**src/rtl/bcd_disp_pkg.sv**
```systemverilog
// Shared constants for the BCD seven-segment display multiplexer.
// Segment codes are active-low, bit 6 = g ... bit 0 = a.
package bcd_disp_pkg;

   localparam int unsigned NDIG = 4;

   localparam logic [6:0] SEG_0    = 7'b1000000;
   localparam logic [6:0] SEG_1    = 7'b1111001;
   localparam logic [6:0] SEG_2    = 7'b0100100;
   localparam logic [6:0] SEG_3    = 7'b0110000;
   localparam logic [6:0] SEG_4    = 7'b0011001;
   localparam logic [6:0] SEG_5    = 7'b0010010;
   localparam logic [6:0] SEG_6    = 7'b0000010;
   localparam logic [6:0] SEG_7    = 7'b1111000;
   localparam logic [6:0] SEG_8    = 7'b0000000;
   localparam logic [6:0] SEG_9    = 7'b0010000;
   localparam logic [6:0] SEG_DASH = 7'b0111111;
   localparam logic [6:0] SEG_OFF  = 7'h7F;

endpackage

```
**src/rtl/bcd_to_sseg.sv**
```systemverilog
// Combinational BCD to active-low seven-segment decoder; codes 10..15 show a dash.
module bcd_to_sseg
   import bcd_disp_pkg::*;
(
   input  logic [3:0] bcd,
   output logic [6:0] seg
);

   always_comb begin
      seg = SEG_DASH;
      case (bcd)
         4'd0: seg = SEG_0;
         4'd1: seg = SEG_1;
         4'd2: seg = SEG_2;
         4'd3: seg = SEG_3;
         4'd4: seg = SEG_4;
         4'd5: seg = SEG_5;
         4'd6: seg = SEG_6;
         4'd7: seg = SEG_7;
         4'd8: seg = SEG_8;
         4'd9: seg = SEG_9;
         default: seg = SEG_DASH;
      endcase
   end

endmodule

```
**src/rtl/bcd_disp_mux.sv**
```systemverilog
// Captures four BCD digits plus decimal points and scans them onto a 4-digit
// common-anode display. Define LEADING_ZERO_BLANK_EN to blank leading zeros.
module bcd_disp_mux
   import bcd_disp_pkg::*;
#(
   parameter int unsigned N = 18
) (
   input  logic       clk,
   input  logic       reset,
   input  logic       load,
   input  logic [3:0] bcd3,
   input  logic [3:0] bcd2,
   input  logic [3:0] bcd1,
   input  logic [3:0] bcd0,
   input  logic [3:0] dp_in,
   output logic [3:0] an,
   output logic [7:0] sseg
);

   logic [N-1:0]            q_q;
   logic [NDIG-1:0][3:0]    digit_q;
   logic [NDIG-1:0]         dp_q;
   logic [3:0]              an_q, an_d;
   logic [7:0]              sseg_q, sseg_d;
   logic [1:0]              sel;
   logic [6:0]              seg;
   logic [NDIG-1:0]         blank;

   assign sel = q_q[N-1:N-2];

   bcd_to_sseg u_dec (
      .bcd (digit_q[sel]),
      .seg (seg)
   );

`ifdef LEADING_ZERO_BLANK_EN
   // A digit blanks only if it and every digit above it are zero without a dp.
   always_comb begin
      blank    = '0;
      blank[3] = (digit_q[3] == 4'd0) && !dp_q[3];
      blank[2] = blank[3] && (digit_q[2] == 4'd0) && !dp_q[2];
      blank[1] = blank[2] && (digit_q[1] == 4'd0) && !dp_q[1];
      blank[0] = 1'b0;
   end
`else
   assign blank = '0;
`endif

   always_comb begin
      an_d   = ~(4'b0001 << sel);
      sseg_d = {~dp_q[sel], seg};
      if (blank[sel]) begin
         an_d   = 4'hF;
         sseg_d = {1'b1, SEG_OFF};
      end
   end

   always_ff @(posedge clk) begin
      if (reset) begin
         q_q     <= '0;
         digit_q <= '0;
         dp_q    <= '0;
         an_q    <= 4'hF;
         sseg_q  <= 8'hFF;
      end else begin
         q_q    <= q_q + N'(1);
         an_q   <= an_d;
         sseg_q <= sseg_d;
         if (load) begin
            digit_q <= {bcd3, bcd2, bcd1, bcd0};
            dp_q    <= dp_in;
         end
      end
   end

   assign an   = an_q;
   assign sseg = sseg_q;

endmodule

```
**config.mk**
```make
export PLATFORM = ihp-sg13g2
export DESIGN_NAME = bcd_disp_mux
export DESIGN_NICKNAME = d
export VERILOG_FILES = /design/src/rtl/bcd_disp_pkg.sv /design/src/rtl/bcd_to_sseg.sv /design/src/rtl/bcd_disp_mux.sv
export SDC_FILE = /design/constraint.sdc
export NUM_CORES = 1
export LEC_CHECK = 0
export BUFFER_PORTS_ARGS = -buffer_cell sg13g2_buf_1
export CAP_MARGIN = 20
export CORE_MARGIN = 20
export CORE_UTILIZATION = 30
export CTS_CLUSTER_SIZE = 6
export DETAILED_ROUTE_END_ITERATION = 7
export PLACE_DENSITY = 0.57
export SYNTH_ARGS = -nofsm -noshare
export SYNTH_HDL_FRONTEND = slang
export SYNTH_SLANG_ARGS = --single-unit
```
**constraint.sdc**
```tcl
create_clock -name clk -period 1.4 [get_ports clk]
set_input_delay 0.28 -clock clk [delete_from_list [all_inputs] [get_ports clk]]
set_output_delay 0.28 -clock clk [all_outputs]
set_load 0.02 [all_outputs]
```
==> flow_summary.yaml, run 1 <==
placement:
  gp_congestion: 0.497
  placed_area_mm2: 0.00490
  io_buffers: 34
  dp_hpwl_um: 5110
  placed_cells: 319
route:
  routed_wl_um: 6520
  vias: 1749
  drc_errors: 0
  drt-pass1-iter-count: 4
  detail_route.wl_per_cell_um: 19.5
  antenna_left: 0
  via_per_inst: 5.24
  drtIter0Drc: 75
global_routing:
  grt_usage_pct: 3.65
  grt_overflow: 0
  grt_antenna_before_repair: 0
  grt_pass1_vias: 1824
  grt_pass1_wl_um: 10600
  grt_max_degree: 9
timing:
  fin_tns_setup_ps: 0
  finalSetupViolCount: 0
  slew_viol_final: 0
  rsz0062_at_grt: "false"
  period_minus_slack_ps: 1230
  drv_fanout: 0
  maxSlewHeadroom_pct: 87.3
  finalHoldViolations: 0
  worst_pin_slew_ps: 318
  skew_ps: 5.34
  fmax_ghz: 0.812
  fin_crit_sh_pct: 87.9
worst_setup_path:
  crit_type: "register to register"
  crit_path_end: "sseg[1]$_SDFF_PP1_"
  worst-r2r-setup-slack_ps: 170
  reg2reg_from: "q_q[17]$_SDFF_PP0_"
  critPathRequiredTime_ps: 1510
  crit_path_max_fanout: 7
  rr_worst_depth: 5
  critPathCaptureType: "register"
  critPathLaunchType: "register"
  cp.arrival_ps: 1340
  worst_r2r_endpoint: "sseg[1]$_SDFF_PP1_"
  cp-startpoint: "q_q[17]$_SDFF_PP0_"
die:
  die_w_um: 159
  dieArea_mm2: 0.0254
  well_tap_count: 0
  initial_core_util_pct: 31.7
  ioPinCount: 35
  die_y_um: 159
  rows: 30
  core_area_mm2: 0.0135
power:
  p_int_mw: 2.27
  p_per_area_mw_per_mm2: 533
  seqPwrFrac_pct: 73.5
  ir_worst_vdd_mv: 6.24
  power_mw: 2.69
  netSwitchingPower_mw: 0.421
  p_leak_nw: 538
  power_frac_comb_pct: 5.7
  p_clk_share_pct: 20.8
  p_sw_share_pct: 15.6
job:
  max-cap-violations: 0
layout:
  final_cell_mix: "dfrbpq_1 (50), tiehi (50), buf_1 (49)"
  design_area_mm2: 0.00506
  antennaDiodeCount: 0
  final_core_util_pct: 37.5
  area_growth_pct: 18.4
  n_fill_cell: 883
  finalNetCount: 353
  final_cells: 334
  drive_gt1_share_pct: 3.89
cts:
  post_cts_resized: 0
  path_clk_slew_ps: 50
  root_buffer: "buf_4"
  htreeDepth: 3
  tritoncts: "done"
  cts_sinks: 50
  cts_setup_buffers: 0
  cts.path.max_buffers: 2
  ctsHoldBuffers: 0
  clk_latency_ps: 230
  cts_made_buffers: 9
yosys:
  syn_area_mm2: 0.00427
  ys_seq_elements: 50
  yosys_warnings: 2
  ys.flop_type: "dfrbpq_1"
  syn_area_per_cell_um2: 18.3
  yosys.cell_types.count: 27
  synth_cells: 233
  seq_area_frac_synth_pct: 57.3
hold_path:
  hp-class: "input pin to register"
status:
  status: "completed"
-- power by group through the flow --
stage,Combinational (mW),Sequential (mW),Clock (mW)
global placement,0.152,2.00,0
CTS,0.155,1.98,0.590
global route,0.177,1.98,0.641
detailed placement,0.155,2.01,0
floorplan,0.0956,2.01,0
finish,0.154,1.98,0.561
-- worst min path at each step --
stage | cells after the start | startpoint | endpoint | slack (ps)
2_1_floorplan | 2 | digit_q[0]$_SDFFE_PP0P_ | digit_q[0]$_SDFFE_PP0P_ | 280
5_1_grt | 3 | bcd2[3] | digit_q[11]$_SDFFE_PP0P_ | 190
3_3_place_gp | 2 | digit_q[7]$_SDFFE_PP0P_ | digit_q[7]$_SDFFE_PP0P_ | 290
6_report | 3 | bcd1[1] | digit_q[5]$_SDFFE_PP0P_ | 210
3_5_place_dp | 2 | digit_q[7]$_SDFFE_PP0P_ | digit_q[7]$_SDFFE_PP0P_ | 300
4_1_cts | 3 | bcd2[3] | digit_q[11]$_SDFFE_PP0P_ | 200
-- flip-flops by register name, summed over array words and instances, names as in the netlist --
name / cells
sseg: 8
q_q: 18
digit_q: 16
dp_q: 4
an: 4
-- cells by family after synthesis --
group,count (synthesis),share of synthesized area (%)
and+or+nand+nor,103,20.9
DFF,50,57.3
AOI/OAI and AO/OA,39,8.37
buffers and inverters,20,3.27
xor gates and xnor gates,10,3.40
muxes,10,6.58
other,1,0.170
-- metal layers --
layer / vias to the layer above / GRT usage [%] / routed length, µm
Metal5: - / 0 / 0
Metal4: 0 / 0 / 30
Metal3: 8 / 5.70 / 2750
Metal2: 759 / 9.34 / 3740
Metal1: 982 / - / -
-- final cells by class --
type | count | area [µm²] | share of cell area, %
clock buffers | 9 | 131 | 2.58
clock inverters | 6 | 32.7 | 0.646
multi-input cells | 162 | 1680 | 33.1
flip-flops and latches | 50 | 2450 | 48.4
inverters | 6 | 32.7 | 0.646
repair buffers | 51 | 374 | 7.39
tie cells | 50 | 363 | 7.17
-- per-stage QoR --
stage,setup WS [ps],hold slack [ps]
2_1_floorplan,312,283
3_3_place_gp,215,293
3_5_place_dp,194,298
4_1_cts,179,200
5_1_grt,86.0,193
6_report,169,214
-- worst max-delay path: stages (launching register included) --
cell and delay, ps:
dfrbpq_1 340, mux4_1 350, buf_1 160, xor2_1 130
nor2_1 70, o21ai_1 70
-- cells in the mapped netlist, types with 2 or more instances --
library cell  count  area share, %
a21oi_1          27            5.7
inv_1             6           0.76
and4_1            2           0.68
nand2_1          30            5.1
nand2b_1         21            4.5
nor2_1           21            3.6
mux4_1            5            4.5
dfrbpq_1         50             57
xnor2_1           5            1.7
nor3_1            3           0.64
nor2b_1           6            1.3
buf_1            11            1.9
nand3_1           8            1.7
buf_2             3           0.64
nand4_1           4            1.0
o21ai_1          11            2.3
and2_1            2           0.42
mux2_1            5            2.1
xor2_1            5            1.7
(Power assumes the default switching activity.)
==> run 2, diff against run 1 <==
--- a/config.mk
+++ b/config.mk
@@ -5,6 +5,7 @@
 export SDC_FILE = /design/constraint.sdc
 export NUM_CORES = 1
 export LEC_CHECK = 0
+export ABC_AREA = 1
 export BUFFER_PORTS_ARGS = -buffer_cell sg13g2_buf_1
 export CAP_MARGIN = 20
 export CORE_MARGIN = 20
==> flow_summary.yaml, run 2 <==
status:
  status: "finished, violations left"
  violations: "setup timing"
timing:
  drv_fanout: 0
  rsz0062_at_grt: "true"
  fin_crit_sh_pct: 102
  fmax_ghz: 0.699
  setup_ws_ps: -30.2
  period_minus_slack_ps: 1430
  skew_ps: 6.82
  finalHoldViolations: 0
  slew_viol_final: 0
  maxSlewHeadroom_pct: 88.6
  worst_pin_slew_ps: 286
  finalSetupViolCount: 3
cts:
  cts.path.max_buffers: 2
  cts_sinks: 50
  cts_made_buffers: 9
  path_clk_slew_ps: 50
  tritoncts: "done"
  clk_latency_ps: 230
  root_buffer: "buf_4"
  htreeDepth: 3
hold_path:
  holdCritStartpoint: "bcd2[3]"
  hp-class: "input pin to register"
route:
  drt-pass1-iter-count: 4
  metal2_length_um: 3360
  dr_wl_metal3_um: 3080
  detail_route.wl_per_cell_um: 18.2
  wl_metal4_um: 70
  drtIter0Drc: 67
  drc_errors: 0
  routed_wl_um: 6510
  vias: 1726
  antenna_left: 0
  via_per_inst: 4.83
power:
  p_leak_nw: 490
  p_per_area_mw_per_mm2: 547
  ir_worst_vdd_mv: 6.93
  power_mw: 2.70
placement:
  dp_hpwl_um: 5020
  gp_congestion: 0.501
  io_buffers: 34
  placed_cells: 336
global_routing:
  grt_usage_pct: 3.81
  grt_antenna_before_repair: 0
  grt_pass1_vias: 1790
  grt_overflow: 0
  grt_pass1_wl_um: 10100
  grt_max_degree: 9
yosys:
  synth_top_area_share_pct: 61.1
  ys_top_cells_by_area: "dfrbpq_1 (61%), inv_1 (6.0%), nor2_1 (5.1%)"
  yosys.cell_types.count: 21
  synth_area_leader_cell: "dfrbpq_1"
  synth_cells: 244
  syn_area_mm2: 0.00401
  ys_seq_elements: 50
  synth_most_common_cell: "dfrbpq_1"
  ys.flop_type: "dfrbpq_1"
  yosys_warnings: 2
  syn_area_per_cell_um2: 16.4
  seq_area_frac_synth_pct: 61.1
  synth_common_cells: "dfrbpq_1 (50), inv_1 (44), nor2_1 (28), nand2_1 (23), a21oi_1 (22)"
worst_setup_path:
  crit_type: "register to register"
  crit_path_end: "q_q[15]$_SDFF_PP0_"
  critPathCaptureType: "register"
  critPathRequiredTime_ps: 1510
  crit_path_max_fanout: 3
  worst-r2r-setup-slack_ps: -30
  worst_r2r_endpoint: "q_q[15]$_SDFF_PP0_"
  reg2reg_from: "q_q[0]$_SDFF_PP0_"
  cp.arrival_ps: 1540
  cp-startpoint: "q_q[0]$_SDFF_PP0_"
  critPathLaunchType: "register"
  rr_worst_depth: 10
die:
  ioPinCount: 35
  well_tap_count: 0
  rows: 29
  initial_core_util_pct: 31.8
  die_y_um: 156
  dieArea_mm2: 0.0242
  core_area_mm2: 0.0126
  die_w_um: 156
job:
  max-cap-violations: 0
layout:
  final_cell_mix: "buf_1 (56), tiehi (50), inv_1 (49)"
  largest_reg_flops: 18
  top_register: "q_q"
  finalNetCount: 376
  final_common_cell: "buf_1"
  area_growth_pct: 23.0
  drive_gt1_share_pct: 7.84
  antennaDiodeCount: 0
  final_cells: 357
## run 2: changes by cell type after synthesis, sizes merged, moves of 4 or more
cell,previous run,this run
xnor2,5,1
nand2b,21,0
inv,6,44
nor3,3,20
mux4,5,0
nand2,30,24
o21ai,11,21
xor2,5,0
nor2b,6,2
a22oi,0,6
mux2,5,0
a21oi,27,22
nor2,21,30
buf,14,9
## run 2: worst max-delay path, stage by stage (launching register included)
cell and delay [ps]:
dfrbpq_2 200, nand2_2 60, nor3_2 90, nand4_1 160, nor3_2 130, nand3_1 140
nor3_2 110, nand3_1 180, inv_1 110, nor2_1 60, nor3_2 60
## run 2: timing repair
| action | CTS | global route |
|---|---|---|
| resized for setup | 1 | 10 |
| setup buffers | 0 | 6 |
| setup endpoints to repair | 3 | 11 |
| hold buffers | 0 | 0 |
| pin swaps | 0 | 3 |
## run 2: stage by stage
step / util [%] / setup slack [ps] / area (µm²) / hold WS [ps] / TNS (ps)
3_3_place_gp: 37.1 / 76.1 / 4680 / 270 / 0
2_1_floorplan: - / 48.0 / 4370 / 259 / 0
6_report: 39.1 / -30.2 / 4930 / 205 / -60.8
3_5_place_dp: 37.1 / -1.84 / 4680 / 282 / -1.84
5_1_grt: 39.1 / -173 / 4930 / 180 / -578
4_1_cts: 38.4 / -1.17 / 4840 / 191 / -1.17
## run 2: worst min path at each step
stage,end,cells after the start
after floorplan,q_q[0]$_SDFF_PP0_,1
final,digit_q[11]$_SDFFE_PP0P_,3
after global routing,dp_q[3]$_SDFFE_PP0P_,3
after global placement,q_q[0]$_SDFF_PP0_,1
after CTS,digit_q[11]$_SDFFE_PP0P_,3
after detailed placement,q_q[0]$_SDFF_PP0_,1
## run 2: kinds of logic (layout without fill, tap and decap cells)
kind of cell,Yosys count,count (layout),synth area share (%)
other,1,50,0.181
AND/OR/NAND/NOR,88,88,18.7
XOR/XNOR,1,1,0.362
buffers and inverters,53,117,7.60
flip-flops,50,50,61.1
AO/OA/AOI/OAI,51,51,12.0
## run 2: where the power goes
group | total (mW) | internal (mW) | switching (mW)
Clock | 0.562 | 0.250 | 0.311
Combinational | 0.149 | 0.0513 | 0.0979
Sequential | 1.99 | 1.97 | 0.0182
## run 2: area by class of cell
cell class | count | area (µm²)
fill | 828 | 7690
sequential | 50 | 2450
multi-input combinational | 140 | 1290
timing repair buffer | 58 | 425
tie | 50 | 363
inverter | 44 | 241
clock buffer | 9 | 131
clock inverter | 6 | 32.7
## run 2: metal layers
layer | vias to the layer above | share of wire [%] | GRT usage [%]
Metal1 | 997 | - | -
Metal2 | 716 | 52 | 8.44
Metal3 | 13 | 47 | 6.94
Metal4 | 0 | 1.1 | 0
Metal5 | - | 0 | 0
==> run 3, diff against run 2 <==
--- a/config.mk
+++ b/config.mk
@@ -8,11 +8,12 @@
 export ABC_AREA = 1
 export BUFFER_PORTS_ARGS = -buffer_cell sg13g2_buf_1
 export CAP_MARGIN = 20
+export CORE_ASPECT_RATIO = 0.6
 export CORE_MARGIN = 20
-export CORE_UTILIZATION = 30
+export CORE_UTILIZATION = 40
 export CTS_CLUSTER_SIZE = 6
 export DETAILED_ROUTE_END_ITERATION = 7
-export PLACE_DENSITY = 0.57
+export PLACE_DENSITY = 0.7
 export SYNTH_ARGS = -nofsm -noshare
 export SYNTH_HDL_FRONTEND = slang
 export SYNTH_SLANG_ARGS = --single-unit
==> flow_summary.yaml, run 3 (synthesis gave the netlist of run 2 again) <==
hold_path:
  holdCritStartpoint: "bcd0[0]"
  whs_path_depth: 3
  min_to: "digit_q[0]$_SDFFE_PP0P_"
  hp-class: "input pin to register"
route:
  routed_wl_um: 6570
  drc_errors: 0
  via_per_inst: 5.00
  vias: 1796
  dr_wl_metal3_um: 3510
  metal2_length_um: 3000
  drt-pass1-iter-count: 4
  drtIter0Drc: 41
  wl_metal4_um: 63
  detail_route.wl_per_cell_um: 18.3
  antenna_left: 0
  top_layer_used: "Metal4"
worst_setup_path:
  crit_slowest_cell: "dfrbpq_2"
  cp-startpoint: "q_q[0]$_SDFF_PP0_"
  crit_path_max_fanout: 4
  rr_worst_depth: 10
  crit_type: "register to register"
  critPathRequiredTime_ps: 1520
  cp.arrival_ps: 1520
  path_buf_inv: 0
  reg2reg_from: "q_q[0]$_SDFF_PP0_"
  worst_r2r_endpoint: "q_q[17]$_SDFF_PP0_"
  critPathCaptureType: "register"
  critPathLaunchType: "register"
  worst-r2r-setup-slack_ps: -3
  cpPeakStageDelay_ps: 200
  critPathTopFamily: "simple AND/OR/NAND/NOR gates"
  cp_common_cell: "nor3_2"
  critical_path.cell_chain: "nand2_2, nor3_2, nand4_1, nor3_2, nand3_1, nor3_2, nand3_1, nor3_1, nor2b_1, nor2_2"
placement:
  io_buffers: 34
  post-place-ws_ps: 3.03
  gp_congestion: 0.498
  dp_hpwl_um: 5100
  placed_area_mm2: 0.00469
job:
  max-cap-violations: 0
layout:
  area_growth_pct: 23.1
  n_fill_cell: 526
  finalNetCount: 378
  drive_gt1_share_pct: 6.96
  design_area_mm2: 0.00494
  final_cell_mix: "buf_1 (58), inv_1 (50), tiehi (50)"
  antennaDiodeCount: 0
  final_common_cell: "buf_1"
  largest_reg_flops: 18
  top_register: "q_q"
cts:
  cts_made_buffers: 9
  cts.path.max_buffers: 2
  clk_latency_ps: 230
  ctsHoldBuffers: 0
  cts_sinks: 50
  root_buffer: "buf_4"
  htreeDepth: 3
  tritoncts: "done"
  path_clk_slew_ps: 50
timing:
  fmax_ghz: 0.713
  maxSlewHeadroom_pct: 86.6
  finalSetupViolCount: 1
  fin_crit_sh_pct: 100
  worst_pin_slew_ps: 337
  period_minus_slack_ps: 1400
  slew_viol_final: 0
  skew_ps: 4.88
  drv_fanout: 0
  finalHoldViolations: 0
  rsz0062_at_grt: "true"
  setup_ws_ps: -3.29
die:
  die_w_um: 169
  core_area_mm2: 0.00924
  rows: 19
  well_tap_count: 0
  dieArea_mm2: 0.0199
  initial_core_util_pct: 43.4
  ioPinCount: 35
  die_y_um: 118
global_routing:
  grt_max_degree: 9
  grt_pass1_wl_um: 10400
  grt_antenna_before_repair: 0
  grt_usage_pct: 4.71
  grt_overflow: 0
  grt_pass1_vias: 1901
status:
  status: "finished, violations left"
  violations: "setup timing"
power:
  p_leak_nw: 288
  p_per_area_mw_per_mm2: 545
  ir_worst_vdd_mv: 3.96
run 3: worst max path at each step:
stage / endpoint / cells past startpoint
detailed placement: q_q[16]$_SDFF_PP0_ / 9
finish: q_q[17]$_SDFF_PP0_ / 10
floorplan: q_q[16]$_SDFF_PP0_ / 10
CTS: q_q[16]$_SDFF_PP0_ / 10
global route: q_q[17]$_SDFF_PP0_ / 10
global placement: q_q[17]$_SDFF_PP0_ / 9
run 3: layer usage:
metal   vias up  GRT usage, %
Metal1     1004             -
Metal2      780          9.26
Metal3       12          9.47
Metal4        0             0
Metal5        -             0
run 3: per-stage QoR:
stage,instances,utilization (%),hold slack [ps],power [mW],TNS [ps]
floorplan,293,-,259,2.11,0
global placement,338,50.8,270,2.16,0
detailed placement,338,50.8,275,2.16,0
CTS,354,52.7,187,2.71,-0.905
global route,359,53.4,183,2.79,-560
finish,359,53.4,200,2.69,-3.29
run 3: cell type report:
cell class	instances	area [µm²]	area share, %
timing repair buffer	60	439	8.89
clock inverter	6	32.7	0.662
sequential	50	2450	49.7
clock buffer	9	131	2.65
inverter	44	240	4.85
tie	50	363	7.35
multi-input combinational	140	1280	25.9
run 3: worst reg2reg max path, stage by stage (launching register included):
cell	delay, ps
dfrbpq_2	200
nand2_2	60
nor3_2	90
nand4_1	150
nor3_2	140
nand3_1	150
nor3_2	110
nand3_1	160
nor3_1	120
nor2b_1	60
nor2_2	40
run 3: power by group:
part,switching [mW],internal [mW]
clock network,0.301,0.249
logic,0.0999,0.0516
registers,0.0188,1.97
total,0.420,2.27
run 3: timing repair:
item,4_1_cts,5_1_grt
pin swaps,0,0
setup buffers,1,5
cloned,0,0
endpoints found under the setup margin,2,11
gates resized for setup,1,7
